==> src/rtl/sisc_lsu_if.sv <==
// Request/response and data-memory bus of the SISC load/store unit.
// master = control unit plus data memory side, slave = the LSU itself.
interface sisc_lsu_if #(
  parameter int ADDR_W = 16,
  parameter int DATA_W = 32
);
  logic              start;
  logic              op_st;
  logic [DATA_W-1:0] base;
  logic [15:0]       offset;
  logic [DATA_W-1:0] st_data;
  logic              busy;
  logic              done;
  logic [DATA_W-1:0] ld_data;
  logic              addr_err;
  logic [ADDR_W-1:0] dm_read_addr;
  logic [ADDR_W-1:0] dm_write_addr;
  logic [DATA_W-1:0] dm_write_data;
  logic              dm_we;
  logic [DATA_W-1:0] dm_read_data;

  modport master (
    output start, op_st, base, offset, st_data, dm_read_data,
    input  busy, done, ld_data, addr_err,
    input  dm_read_addr, dm_write_addr, dm_write_data, dm_we
  );

  modport slave (
    input  start, op_st, base, offset, st_data, dm_read_data,
    output busy, done, ld_data, addr_err,
    output dm_read_addr, dm_write_addr, dm_write_data, dm_we
  );
endinterface

==> src/rtl/sisc_lsu.sv <==
// SISC load/store unit: one request at a time, 3 cycles per request,
// sole driver of the data memory (writes commit on the dm_we fall).
module sisc_lsu #(
  parameter int ADDR_W   = 16,
  parameter int DATA_W   = 32,
  parameter int MAX_ADDR = 65532
) (
  input  logic     clk,
  input  logic     rst,
  sisc_lsu_if.slave bus
);
  typedef enum logic [2:0] {
    IDLE, LD_WAIT, LD_CAP, ST_SET, ST_PULSE, DONE
  } state_t;

  state_t            r_state;
  logic              r_busy;
  logic              r_done;
  logic [DATA_W-1:0] r_ld_data;
  logic              r_addr_err;
  logic              r_err;
  logic [ADDR_W-1:0] r_rd_addr;
  logic [ADDR_W-1:0] r_wr_addr;
  logic [DATA_W-1:0] r_wr_data;
  logic              r_we;

  logic [ADDR_W-1:0] w_ea;
  logic              w_err;
  logic              w_unused;

  // EA wraps modulo 2^ADDR_W; base bits above the address width are ignored
  assign w_ea     = bus.base[ADDR_W-1:0] + ADDR_W'($signed(bus.offset));
  assign w_err    = (w_ea > ADDR_W'(MAX_ADDR));
  assign w_unused = &{1'b0, bus.base[DATA_W-1:ADDR_W]};

  always_ff @(posedge clk) begin
    if (rst) begin
      r_state    <= IDLE;
      r_busy     <= 1'b0;
      r_done     <= 1'b0;
      r_ld_data  <= '0;
      r_addr_err <= 1'b0;
      r_err      <= 1'b0;
      r_rd_addr  <= '0;
      r_we       <= 1'b0;
      // a write pulse cut by reset still commits, so its address/data must hold
      if (!r_we) begin
        r_wr_addr <= '0;
        r_wr_data <= '0;
      end
    end else begin
      r_done <= 1'b0;
      case (r_state)
        IDLE, DONE: begin
          r_state <= IDLE;
          if (bus.start) begin
            r_busy <= 1'b1;
            r_err  <= w_err;
            if (bus.op_st) begin
              r_state <= ST_SET;
              if (!w_err) begin
                r_wr_addr <= w_ea;
                r_wr_data <= bus.st_data;
              end
            end else begin
              r_state <= LD_WAIT;
              if (!w_err) r_rd_addr <= w_ea;
            end
          end
        end
        LD_WAIT: begin
          r_state   <= LD_CAP;
          r_ld_data <= r_err ? '0 : bus.dm_read_data;
        end
        LD_CAP: begin
          r_state    <= DONE;
          r_done     <= 1'b1;
          r_busy     <= 1'b0;
          r_addr_err <= r_err;
        end
        ST_SET: begin
          r_state <= ST_PULSE;
          r_we    <= ~r_err;
        end
        ST_PULSE: begin
          r_state    <= DONE;
          r_we       <= 1'b0;
          r_done     <= 1'b1;
          r_busy     <= 1'b0;
          r_addr_err <= r_err;
        end
        default: r_state <= IDLE;
      endcase
    end
  end

  assign bus.busy          = r_busy;
  assign bus.done          = r_done;
  assign bus.ld_data       = r_ld_data;
  assign bus.addr_err      = r_addr_err;
  assign bus.dm_read_addr  = r_rd_addr;
  assign bus.dm_write_addr = r_wr_addr;
  assign bus.dm_write_data = r_wr_data;
  assign bus.dm_we         = r_we;
endmodule

==> src/flat_wrapper.sv <==
// flat-port wrapper written by rule: the top's interface ports become plain ports
module sisc_lsu_flat 
#(
  parameter int ADDR_W   = 16,
  parameter int DATA_W   = 32,
  parameter int MAX_ADDR = 65532
)
  (clk, rst, bus_start, bus_op_st, bus_base, bus_offset, bus_st_data, bus_dm_read_data, bus_busy, bus_done, bus_ld_data, bus_addr_err, bus_dm_read_addr, bus_dm_write_addr, bus_dm_write_data, bus_dm_we);
  sisc_lsu_if #(.ADDR_W(ADDR_W), .DATA_W(DATA_W)) bus_i ();
  input  logic clk;
  input  logic rst;
  input wire logic [$bits(bus_i.start)-1:0] bus_start;
  input wire logic [$bits(bus_i.op_st)-1:0] bus_op_st;
  input wire logic [$bits(bus_i.base)-1:0] bus_base;
  input wire logic [$bits(bus_i.offset)-1:0] bus_offset;
  input wire logic [$bits(bus_i.st_data)-1:0] bus_st_data;
  input wire logic [$bits(bus_i.dm_read_data)-1:0] bus_dm_read_data;
  output wire logic [$bits(bus_i.busy)-1:0] bus_busy;
  output wire logic [$bits(bus_i.done)-1:0] bus_done;
  output wire logic [$bits(bus_i.ld_data)-1:0] bus_ld_data;
  output wire logic [$bits(bus_i.addr_err)-1:0] bus_addr_err;
  output wire logic [$bits(bus_i.dm_read_addr)-1:0] bus_dm_read_addr;
  output wire logic [$bits(bus_i.dm_write_addr)-1:0] bus_dm_write_addr;
  output wire logic [$bits(bus_i.dm_write_data)-1:0] bus_dm_write_data;
  output wire logic [$bits(bus_i.dm_we)-1:0] bus_dm_we;
  assign bus_i.start = bus_start;
  assign bus_i.op_st = bus_op_st;
  assign bus_i.base = bus_base;
  assign bus_i.offset = bus_offset;
  assign bus_i.st_data = bus_st_data;
  assign bus_i.dm_read_data = bus_dm_read_data;
  assign bus_busy = bus_i.busy;
  assign bus_done = bus_i.done;
  assign bus_ld_data = bus_i.ld_data;
  assign bus_addr_err = bus_i.addr_err;
  assign bus_dm_read_addr = bus_i.dm_read_addr;
  assign bus_dm_write_addr = bus_i.dm_write_addr;
  assign bus_dm_write_data = bus_i.dm_write_data;
  assign bus_dm_we = bus_i.dm_we;
  sisc_lsu #(.ADDR_W(ADDR_W), .DATA_W(DATA_W), .MAX_ADDR(MAX_ADDR)) u_core (.clk(clk), .rst(rst), .bus(bus_i));
endmodule
==> config.mk <==
export PLATFORM = ihp-sg13g2
export DESIGN_NAME = sisc_lsu_flat
export DESIGN_NICKNAME = d
export VERILOG_FILES = /design/src/rtl/sisc_lsu_if.sv /design/src/rtl/sisc_lsu.sv /design/src/flat_wrapper.sv
export SDC_FILE = /design/constraint.sdc
export NUM_CORES = 1
export LEC_CHECK = 0
export BUFFER_PORTS_ARGS = -buffer_cell sg13g2_buf_2
export CAP_MARGIN = 20
export CORE_MARGIN = 24
export CORE_UTILIZATION = 40
export CTS_CLUSTER_DIAMETER = 200
export CTS_CLUSTER_SIZE = 5
export DETAILED_ROUTE_END_ITERATION = 12
export HOLD_SLACK_MARGIN = 0.12
export PLACE_DENSITY = 0.63
export SLEW_MARGIN = 40
export SYNTH_ARGS = -nofsm -noshare
export SYNTH_HDL_FRONTEND = slang
export SYNTH_SLANG_ARGS = --single-unit
==> constraint.sdc <==
create_clock -name clk -period 5.3 [get_ports clk]
set_clock_uncertainty 0.15 [all_clocks]
set_input_delay 0.265 -clock clk [delete_from_list [all_inputs] [get_ports clk]]
set_output_delay 0.265 -clock clk [all_outputs]
set_load 0.02 [all_outputs]
==> impl_metrics.yaml, run 1 <==
run_status:
  outcome: "complete, but fails checks"
  violations: "max-fanout violations"
layout:
  utilization: 0.5669
  area_growth_pct: 37.55
  stdcell_count: 1066
  final_common_cell: "buf_2"
  final_cell_area_sq_um: 15350
  layout_common_cells: "199 x buf_2, 104 x dfrbpq_1, 104 x tiehi, 73 x nand2_1, 68 x dlygate4sd3_1"
  antenna_cells: 0
  nets: 1176
  drive_gt1_frac: 0.2054
run:
  drv_cap: 0
sta:
  layout_min_cycle_time_ns: 3.234
  hold_slack_ns: 0.1318
  drv_fanout: 1
  finalSetupViolations: 0
  hold_viol: 0
  max_freq_ghz: 0.3092
  worst_pin_slew_ns: 0.5885
  finalMaxSlewViolations: 0
  rsz0062_at_grt: "no"
  period_share: 0.6102
  setup_tns_ns: 0
  slew_headroom: 0.7653
logic_synthesis:
  synth-main-ff-cell: "dfrbpq_1"
  synth_xor_area_frac: 0.04294
  syn_area_sq_um: 11160
  synth-simple-area-share: 0.2612
  synth_comb_area_leader: "simple AND/OR/NAND/NOR gates"
  synth_seq_area_share: 0.4567
  synth.distinct_cells: 34
  synthCells: 678
  ys_ff_latch: 104
  avgSynthCellArea_sq_um: 16.46
  synth_warnings: 1
  synth-compound-area-share: 0.09560
  synthMuxAreaShare: 0.08132
clock_network:
  clock_sinks: 104
  clock_path_buffers: 2
  cts_buffers: 17
  cts_tree: "built"
  path_clk_slew_ns: 0.03
  root_buffer: "buf_8"
  clk_latency_ns: 0.29
  htreeDepth: 4
  post_cts.repair.setup_buffers: 0
global_routing:
  first_global_vias: 5962
  grt_antenna_before_repair: 0
  overflow: 0
  grt_pass1_wl_microns: 40940
  grt_max_degree: 17
  track_usage: 0.07828
route:
  viasPerCell: 5.348
  wire_per_inst_microns: 26.02
  drtIter0Drc: 199
  postRouteAntennaNets: 0
  vias: 5701
  remaining_drc_errors: 0
  dr.pass1.iters: 4
  finalWirelength_microns: 27730
critical_path:
  required_ns: 5.32
  max_stage_delay_ns: 0.44
  cpMostUsedCell: "buf_1"
  cp.arrival_ns: 3.26
  critical_path_class: "in -> reg"
  slowest_stage: "nand4_1"
  worstPathMaxFanout: 8
  end_kind: "register"
  crit_path_start_kind: "primary input"
  cp_cell_sequence: "buf_2 -> buf_1 -> or2_1 -> nand3_1 -> a221oi_1 -> or4_1 -> and3_1 -> a21oi_1 -> nor3_2 -> nand4_1 -> nand2_2 -> buf_1 -> buf_1 -> buf_1 -> mux2_1"
power_and_ir_drop:
  power.density_nw_per_um2: 142.7
  p_leak_nw: 836.0
  irDropWorstVdd_mv: 11.73
die:
  row_count: 43
  ios: 216
  initial_utilization: 0.4121
  core_sq_um: 27070
  dieWidth_microns: 215.0
  die_h_microns: 215.0
  tapCellCount: 0
  die-area_sq_um: 46230
placed_design:
  place_congestion: 0.5460
  dpl.cell_count: 973
  placedInstanceArea_sq_um: 13440
  io_buffers: 199
  dp_hpwl_microns: 21840
min_path:
  hp-class: "reg -> reg"
-- synth_stat cells, types with 10 or more instances --
library cell,n,share of area
mux2_1,50,0.081
nand2b_1,12,0.0098
o21ai_1,27,0.022
nand2_1,73,0.047
and2_1,60,0.049
dfrbpq_1,104,0.46
a21oi_1,60,0.049
buf_1,39,0.025
nand3_1,41,0.033
nand3b_1,33,0.038
xor2_1,15,0.020
nor2_1,22,0.014
nor3_1,14,0.011
inv_1,12,0.0059
or2_1,10,0.0081
and3_1,10,0.011
nand4_1,10,0.0098
xnor2_1,18,0.023
nor2b_1,12,0.0098
-- where the power goes --
group / switching (mW) / total, mW / internal [mW]
sequential: 0.0194 / 1.16 / 1.14
clock: 0.232 / 0.688 / 0.456
combinational: 0.189 / 0.344 / 0.155
-- stage by stage --
| stage | worst slack (ns) | power (mW) |
|---|---|---|
| after floorplan | 3.048 | 1.366 |
| after global placement | 1.730 | 1.475 |
| after detailed placement | 1.735 | 1.480 |
| after CTS | 2.033 | 2.206 |
| after global routing | 1.754 | 2.269 |
| final | 2.066 | 2.190 |
-- cell type report --
| class | instances | area, sq um |
|---|---|---|
| tie cells | 104 | 754.8 |
| inverters | 12 | 65.32 |
| repair buffers | 316 | 3271 |
| clock buffers | 17 | 749.3 |
| clock inverters | 8 | 43.55 |
| multi-input cells | 505 | 5367 |
| fillers | 1496 | 11730 |
| flip-flops and latches | 104 | 5095 |
-- path summary, 6_finish.rpt --
check	start	endpoint	slack, ns	cells past startpoint
worst max register to register	u_core.r_state[2]$_SDFF_PP0_	u_core.bus.dm_write_data[20]$_SDFFCE_PP0P_	3.19	8
worst max-delay path	bus_base[2]	u_core.bus.dm_write_data[20]$_SDFFCE_PP0P_	2.07	15
worst min register to register	u_core.bus.dm_read_addr[15]$_SDFFE_PP0P_	u_core.bus.dm_read_addr[15]$_SDFFE_PP0P_	0.13	2
worst min-delay path	u_core.bus.dm_read_addr[15]$_SDFFE_PP0P_	u_core.bus.dm_read_addr[15]$_SDFFE_PP0P_	0.13	2
-- registers in the layout (all words and copies together) (netlist names) --
name	count
u_core.bus.dm_read_addr	16
u_core.bus.addr_err	1
u_core.bus.dm_write_addr	16
u_core.bus.busy	1
u_core.bus.dm_we	1
u_core.r_state	3
u_core.bus.done	1
u_core.r_err	1
u_core.bus.dm_write_data	32
u_core.bus.ld_data	32
-- critical path, delay by kind of cell --
family | cells | cell delay (ns)
AOI/OAI and AO/OA | 2 | 0.44
muxes | 1 | 0.22
buffers and inverters | 5 | 0.97
and+or+nand+nor | 7 | 1.37
-- kinds of logic after synthesis --
| group | Yosys count |
|---|---|
| xor gates and xnor gates | 33 |
| AOI/OAI and AO/OA | 109 |
| other | 1 |
| muxes | 50 |
| DFF | 104 |
| and+or+nand+nor | 313 |
| buffers and inverters | 68 |
-- per-layer routing --
layer	vias to the layer above	wire length, microns	track usage
Metal5	-	17	0
Metal3	53	11900	0.1203
Metal4	2	221	0
Metal1	3094	-	-
Metal2	2552	15590	0.2017
-- repair_timing --
action	CTS	global route
gates resized for setup	0	0
endpoints found under the hold margin	68	0
hold buffers	68	0
Note: power is estimated with default switching activity, not from simulation.
==> inputs of run 2 (changes only) <==
==> constraint.sdc (replaced) <==
create_clock -name clk -period 3.1 [get_ports clk]
set_clock_uncertainty 0.15 [all_clocks]
set_input_delay 0.155 -clock clk [delete_from_list [all_inputs] [get_ports clk]]
set_output_delay 0.155 -clock clk [all_outputs]
set_load 0.02 [all_outputs]
==> run 2 against run 1 <==
Effect of this change:
- global-route usage is 0.12 points lower
- critical endpoint is now u_core.bus.dm_write_data[28]$_SDFFCE_PP0P_
- clock power up 72%
- first-iteration DRC count shrank 1.0%
- cell area grew 0.56%
- sequential power is 71% higher
- register-to-register slack lost 2.0 ns
- final cell count rose by 0.56%
- flip-flop and latch count unchanged
- the run still ends with max-fanout violations unresolved
- utilization is 0.31 points higher
==> impl_metrics.yaml, run 2 (same netlist as run 1, synthesis figures left out) <==
global_routing:
  track_usage: 0.07711
  grt_max_degree: 17
  grt_antenna_before_repair: 0
  grt_pass1_wl_microns: 40440
  overflow: 0
  first_global_vias: 5964
sta:
  worst_pin_slew_ns: 0.3758
  rsz0062_at_grt: "no"
  slew_headroom: 0.8501
  setup_tns_ns: 0
  drv_fanout: 1
  hold_slack_ns: 0.1354
  period_share: 0.9118
  layout_min_cycle_time_ns: 2.827
  finalMaxSlewViolations: 0
  finalSetupViolations: 0
  hold_viol: 0
  max_freq_ghz: 0.3538
route:
  postRouteAntennaNets: 0
  wl_metal4_microns: 446
  remaining_drc_errors: 0
  viasPerCell: 5.322
  drtIter0Drc: 197
  wire_per_inst_microns: 25.03
  vias: 5705
  finalWirelength_microns: 26830
  wl_metal2_microns: 14670
  metal3_length_microns: 11710
  dr.pass1.iters: 4
critical_path:
  worstPathMaxFanout: 8
  critical_path_class: "in -> reg"
  crit_family: "simple AND/OR/NAND/NOR gates"
  cp.arrival_ns: 2.85
  r2r-start: "u_core.r_state[2]$_SDFF_PP0_"
  r2r_slack_ns: 1.19
  cp_cell_sequence: "dlygate4sd3_1 -> buf_2 -> a22oi_1 -> o21ai_1 -> a221oi_1 -> o21ai_1 -> xnor2_1 -> nand4_1 -> nor4_2 -> nand4_1 -> nand2_2 -> buf_4 -> buf_2 -> mux2_1"
  slowest_stage: "dlygate4sd3_1"
  reg2reg_depth: 9
  cp_num_buf_inv: 4
  max_stage_delay_ns: 0.34
  r2r-end: "u_core.bus.dm_read_addr[3]$_SDFFE_PP0P_"
  crit_path_start_kind: "primary input"
  required_ns: 3.12
  end_kind: "register"
die:
  row_count: 43
  die-area_sq_um: 46230
  ios: 216
  initial_utilization: 0.4121
  dieWidth_microns: 215.0
  tapCellCount: 0
  core_sq_um: 27070
  die_h_microns: 215.0
layout:
  drive_gt1_frac: 0.2090
  layout_common_cells: "203 x buf_2, 104 x dfrbpq_1, 104 x tiehi, 73 x nand2_1, 71 x dlygate4sd3_1"
  nets: 1182
  antenna_cells: 0
  area_growth_pct: 38.32
  final_cell_area_sq_um: 15430
  final_common_cell: "buf_2"
  stdcell_count: 1072
clock_network:
  postCtsHoldBufs: 71
  post_cts.repair.setup_buffers: 0
  root_buffer: "buf_8"
  clock_sinks: 104
  htreeDepth: 4
  clock_path_buffers: 2
  cts_buffers: 17
  cts_resized: 0
  cts_tree: "built"
  path_clk_slew_ns: 0.03
  clk_latency_ns: 0.29
power_and_ir_drop:
  p_comb_frac: 0.158
  pwr-share-clk: 0.314
  power.share.sequential: 0.528
  power.density_nw_per_um2: 242.6
  power.total_mw: 3.743
  p_leak_nw: 830.8
  irDropWorstVdd_mv: 2.156
  intPower_mw: 2.994
  switchingPower_mw: 0.7480
  p_sw_frac: 0.1998
min_path:
  hp-class: "reg -> reg"
  hold_depth: 2
  hold_end: "u_core.bus.dm_read_addr[15]$_SDFFE_PP0P_"
  hold_start: "u_core.bus.dm_read_addr[15]$_SDFFE_PP0P_"
placed_design:
  placedInstanceArea_sq_um: 13480
  place_congestion: 0.5430
  io_buffers: 199
  dp_hpwl_microns: 21060
  dpl.cell_count: 976
run:
  drv_cap: 0
run_status:
  violations: "max-fanout violations"
  outcome: "complete, but fails checks"
-- run 2: worst register-to-register path, stage delays in order, from the launching register on --
cell,delay (ns)
dfrbpq_1,0.23
nand2b_1,0.14
nand4_1,0.29
nand2b_1,0.28
nor2_1,0.11
buf_1,0.18
buf_1,0.16
and2_1,0.13
a22oi_1,0.07
nand3_1,0.06
-- run 2: layout make-up --
cell class | instances | area [sq um]
multi-input combinational | 505 | 5367
tie | 104 | 754.8
sequential | 104 | 5095
clock buffer | 17 | 749.3
inverter | 12 | 65.32
fill | 1488 | 11640
clock inverter | 8 | 43.55
timing repair buffer | 322 | 3357
-- run 2: routing by layer --
metal,GRT usage,vias up,part of all wire
Metal5,0,-,0
Metal4,0,0,0.017
Metal3,0.1209,70,0.44
Metal2,0.1957,2547,0.55
Metal1,-,3088,-
-- run 2: stage by stage --
step           worst slack, ns    util
2_1_floorplan           0.9577       -
3_3_place_gp            0.3566  0.4979
3_5_place_dp            0.2681  0.4979
4_1_cts                 0.2442  0.5700
5_1_grt                0.02841  0.5700
6_report                0.2733  0.5700
-- run 2: worst max-delay path by stage --
stage / startpoint / to / slack (ns) / cells past startpoint
5_1_grt: bus_base[0] / u_core.bus.dm_write_data[28]$_SDFFCE_PP0P_ / 0.03 / 14
6_report: bus_base[0] / u_core.bus.dm_write_data[28]$_SDFFCE_PP0P_ / 0.27 / 14
2_1_floorplan: bus_offset[0] / u_core.bus.dm_write_addr[12]$_SDFFCE_PP0P_ / 0.96 / 15
4_1_cts: bus_base[0] / u_core.bus.dm_write_data[31]$_SDFFCE_PP0P_ / 0.24 / 14
3_3_place_gp: bus_offset[2] / u_core.bus.dm_write_data[29]$_SDFFCE_PP0P_ / 0.36 / 14
3_5_place_dp: bus_offset[2] / u_core.bus.dm_write_data[21]$_SDFFCE_PP0P_ / 0.27 / 14
-- run 2: power by group through the flow --
stage,logic (mW),clock network (mW),registers (mW)
6_report,0.590,1.18,1.98
3_5_place_dp,0.535,0,1.99
5_1_grt,0.649,1.24,1.98
2_1_floorplan,0.296,0,2.04
4_1_cts,0.593,1.20,1.98
3_3_place_gp,0.531,0,1.99
==> inputs of run 3 (changes only) <==
--- a/config.mk
+++ b/config.mk
@@ -13,7 +13,7 @@
 export CTS_CLUSTER_SIZE = 5
 export DETAILED_ROUTE_END_ITERATION = 12
 export HOLD_SLACK_MARGIN = 0.12
-export PLACE_DENSITY = 0.63
+export PLACE_DENSITY = 0.65
 export SLEW_MARGIN = 40
 export SYNTH_ARGS = -nofsm -noshare
 export SYNTH_HDL_FRONTEND = slang
==> constraint.sdc (replaced) <==
create_clock -name clk -period 2.6 [get_ports clk]
set_clock_uncertainty 0.15 [all_clocks]
set_input_delay 0.13 -clock clk [delete_from_list [all_inputs] [get_ports clk]]
set_output_delay 0.13 -clock clk [all_outputs]
set_load 0.02 [all_outputs]
==> run 3 against run 2 <==
Effect of this change:
- the run still ends with max-fanout violations unresolved
- sequential share of layout area fell by 0.85 points
- register-to-register slack got worse by 0.64 ns
- setup slack got worse by 0.077 ns
- sequential power rose by 19%
- critical path depth rose by 2
- critical path type unchanged
- largest power group unchanged
==> impl_metrics.yaml, run 3 (same netlist as run 1, synthesis figures left out) <==
critical_path:
  max_stage_delay_ns: 0.36
  end_kind: "register"
  slowest_stage: "dlygate4sd3_1"
  crit_family: "buffers and inverters"
  cp_cell_sequence: "dlygate4sd3_1 -> buf_2 -> and2_1 -> a221oi_1 -> a221oi_1 -> buf_1 -> or3_1 -> a221oi_1 -> nand4_1 -> buf_4 -> nor4_2 -> nand4_1 -> nand2_2 -> buf_8 -> buf_2 -> mux2_1"
  r2r-end: "u_core.bus.dm_read_addr[3]$_SDFFE_PP0P_"
  crit_end: "u_core.bus.dm_write_data[10]$_SDFFCE_PP0P_"
  r2r-start: "u_core.r_state[2]$_SDFF_PP0_"
  cpMostUsedCell: "a221oi_1"
  required_ns: 2.63
  worstPathMaxFanout: 8
  critical_path_class: "in -> reg"
  r2r_slack_ns: 0.55
  crit_start: "bus_offset[3]"
  cp.arrival_ns: 2.43
  reg2reg_depth: 9
  crit_path_start_kind: "primary input"
  cp_num_buf_inv: 6
  path_depth: 16
clock_network:
  clock_path_buffers: 2
  path_clk_slew_ns: 0.03
  clk_latency_ns: 0.29
  root_buffer: "buf_8"
  htreeDepth: 4
  cts_buffers: 17
  cts_tree: "built"
  clock_sinks: 104
placed_design:
  io_buffers: 199
  place_congestion: 0.5475
  dp_hpwl_microns: 21660
  placedInstanceArea_sq_um: 13540
global_routing:
  grt_pass1_wl_microns: 41590
  grt_antenna_before_repair: 0
  grt_max_degree: 17
  track_usage: 0.07911
  first_global_vias: 6110
  overflow: 0
layout:
  drive_gt1_frac: 0.2089
  antenna_cells: 0
  layout_common_cells: "205 x buf_2, 104 x dfrbpq_1, 104 x tiehi, 88 x dlygate4sd3_1, 73 x nand2_1"
  final_cell_area_sq_um: 15840
  final_common_cell: "buf_2"
  area_growth_pct: 41.99
  utilization: 0.5851
  nets: 1211
route:
  remaining_drc_errors: 0
  drtIter0Drc: 226
  wire_per_inst_microns: 25.12
  finalWirelength_microns: 27660
  viasPerCell: 5.259
  vias: 5790
  postRouteAntennaNets: 0
  dr.pass1.iters: 4
die:
  initial_utilization: 0.4121
  core_sq_um: 27070
  die_h_microns: 215.0
  tapCellCount: 0
  ios: 216
  dieWidth_microns: 215.0
  die-area_sq_um: 46230
  row_count: 43
power_and_ir_drop:
  p_leak_nw: 810.9
  power.total_mw: 4.491
  irDropWorstVdd_mv: 6.634
  power.density_nw_per_um2: 283.5
sta:
  layout_min_cycle_time_ns: 2.403
  finalSetupViolations: 0
  drv_fanout: 1
  max_freq_ghz: 0.4161
  worst_pin_slew_ns: 0.2953
  slew_headroom: 0.8822
  finalMaxSlewViolations: 0
  period_share: 0.9243
  setup_tns_ns: 0
  hold_viol: 0
  hold_slack_ns: 0.1253
run:
  drv_cap: 0
min_path:
  hp-class: "in -> reg"
run_status:
  violations: "max-fanout violations"
  outcome: "complete, but fails checks"
-- run 3: layer usage --
metal	track usage	up-vias	wire length (microns)
Metal1	-	3149	-
Metal2	0.2005	2576	15170
Metal3	0.1242	65	12140
Metal4	0	0	348
Metal5	0	-	0
-- run 3: timing repair --
action / in CTS / in global routing
setup endpoints to repair: 0 / 56
hold buffers: 88 / 0
resized for setup: 0 / 1
endpoints found under the hold margin: 79 / 0
setup buffers: 0 / 7
-- run 3: power by group --
group          switching [mW]  internal (mW)
logic                   0.392          0.345
clock network           0.467          0.929
registers              0.0371           2.32
-- run 3: metrics by stage --
stage	instances	worst slack, ns
global route	1101	-0.008188
finish	1101	0.1967
CTS	1094	0.06304
global placement	981	0.1563
detailed placement	981	0.1070
floorplan	781	0.4827
-- run 3: final cells by class --
cell class | instances | area, sq um
fill | 1465 | 11230
multi-input combinational | 505 | 5378
sequential | 104 | 5095
timing repair buffer | 351 | 3756
tie | 104 | 754.8
clock buffer | 17 | 749.3
inverter | 12 | 65.32
clock inverter | 8 | 43.55
-- run 3: worst min-delay path by stage --
stage,from,end,slack (ns),cells past startpoint
floorplan,bus_start,u_core.r_state[1]$_SDFF_PP0_,0.09,2
global placement,u_core.bus.dm_read_addr[15]$_SDFFE_PP0P_,u_core.bus.dm_read_addr[15]$_SDFFE_PP0P_,0.12,2
detailed placement,u_core.bus.dm_read_addr[15]$_SDFFE_PP0P_,u_core.bus.dm_read_addr[15]$_SDFFE_PP0P_,0.13,2
CTS,bus_base[1],u_core.bus.dm_write_addr[1]$_SDFFCE_PP0P_,0.12,4
global route,u_core.bus.dm_read_addr[15]$_SDFFE_PP0P_,u_core.bus.dm_read_addr[15]$_SDFFE_PP0P_,0.15,2
finish,bus_base[1],u_core.bus.dm_write_addr[1]$_SDFFCE_PP0P_,0.13,4
-- run 3: worst min-delay path, delay by kind of cell --
| kind | cells | cell delay (ns) |
|---|---|---|
| buffers and inverters | 1 | 0.08 |
| xor gates and xnor gates | 2 | 0.18 |
| muxes | 1 | 0.13 |
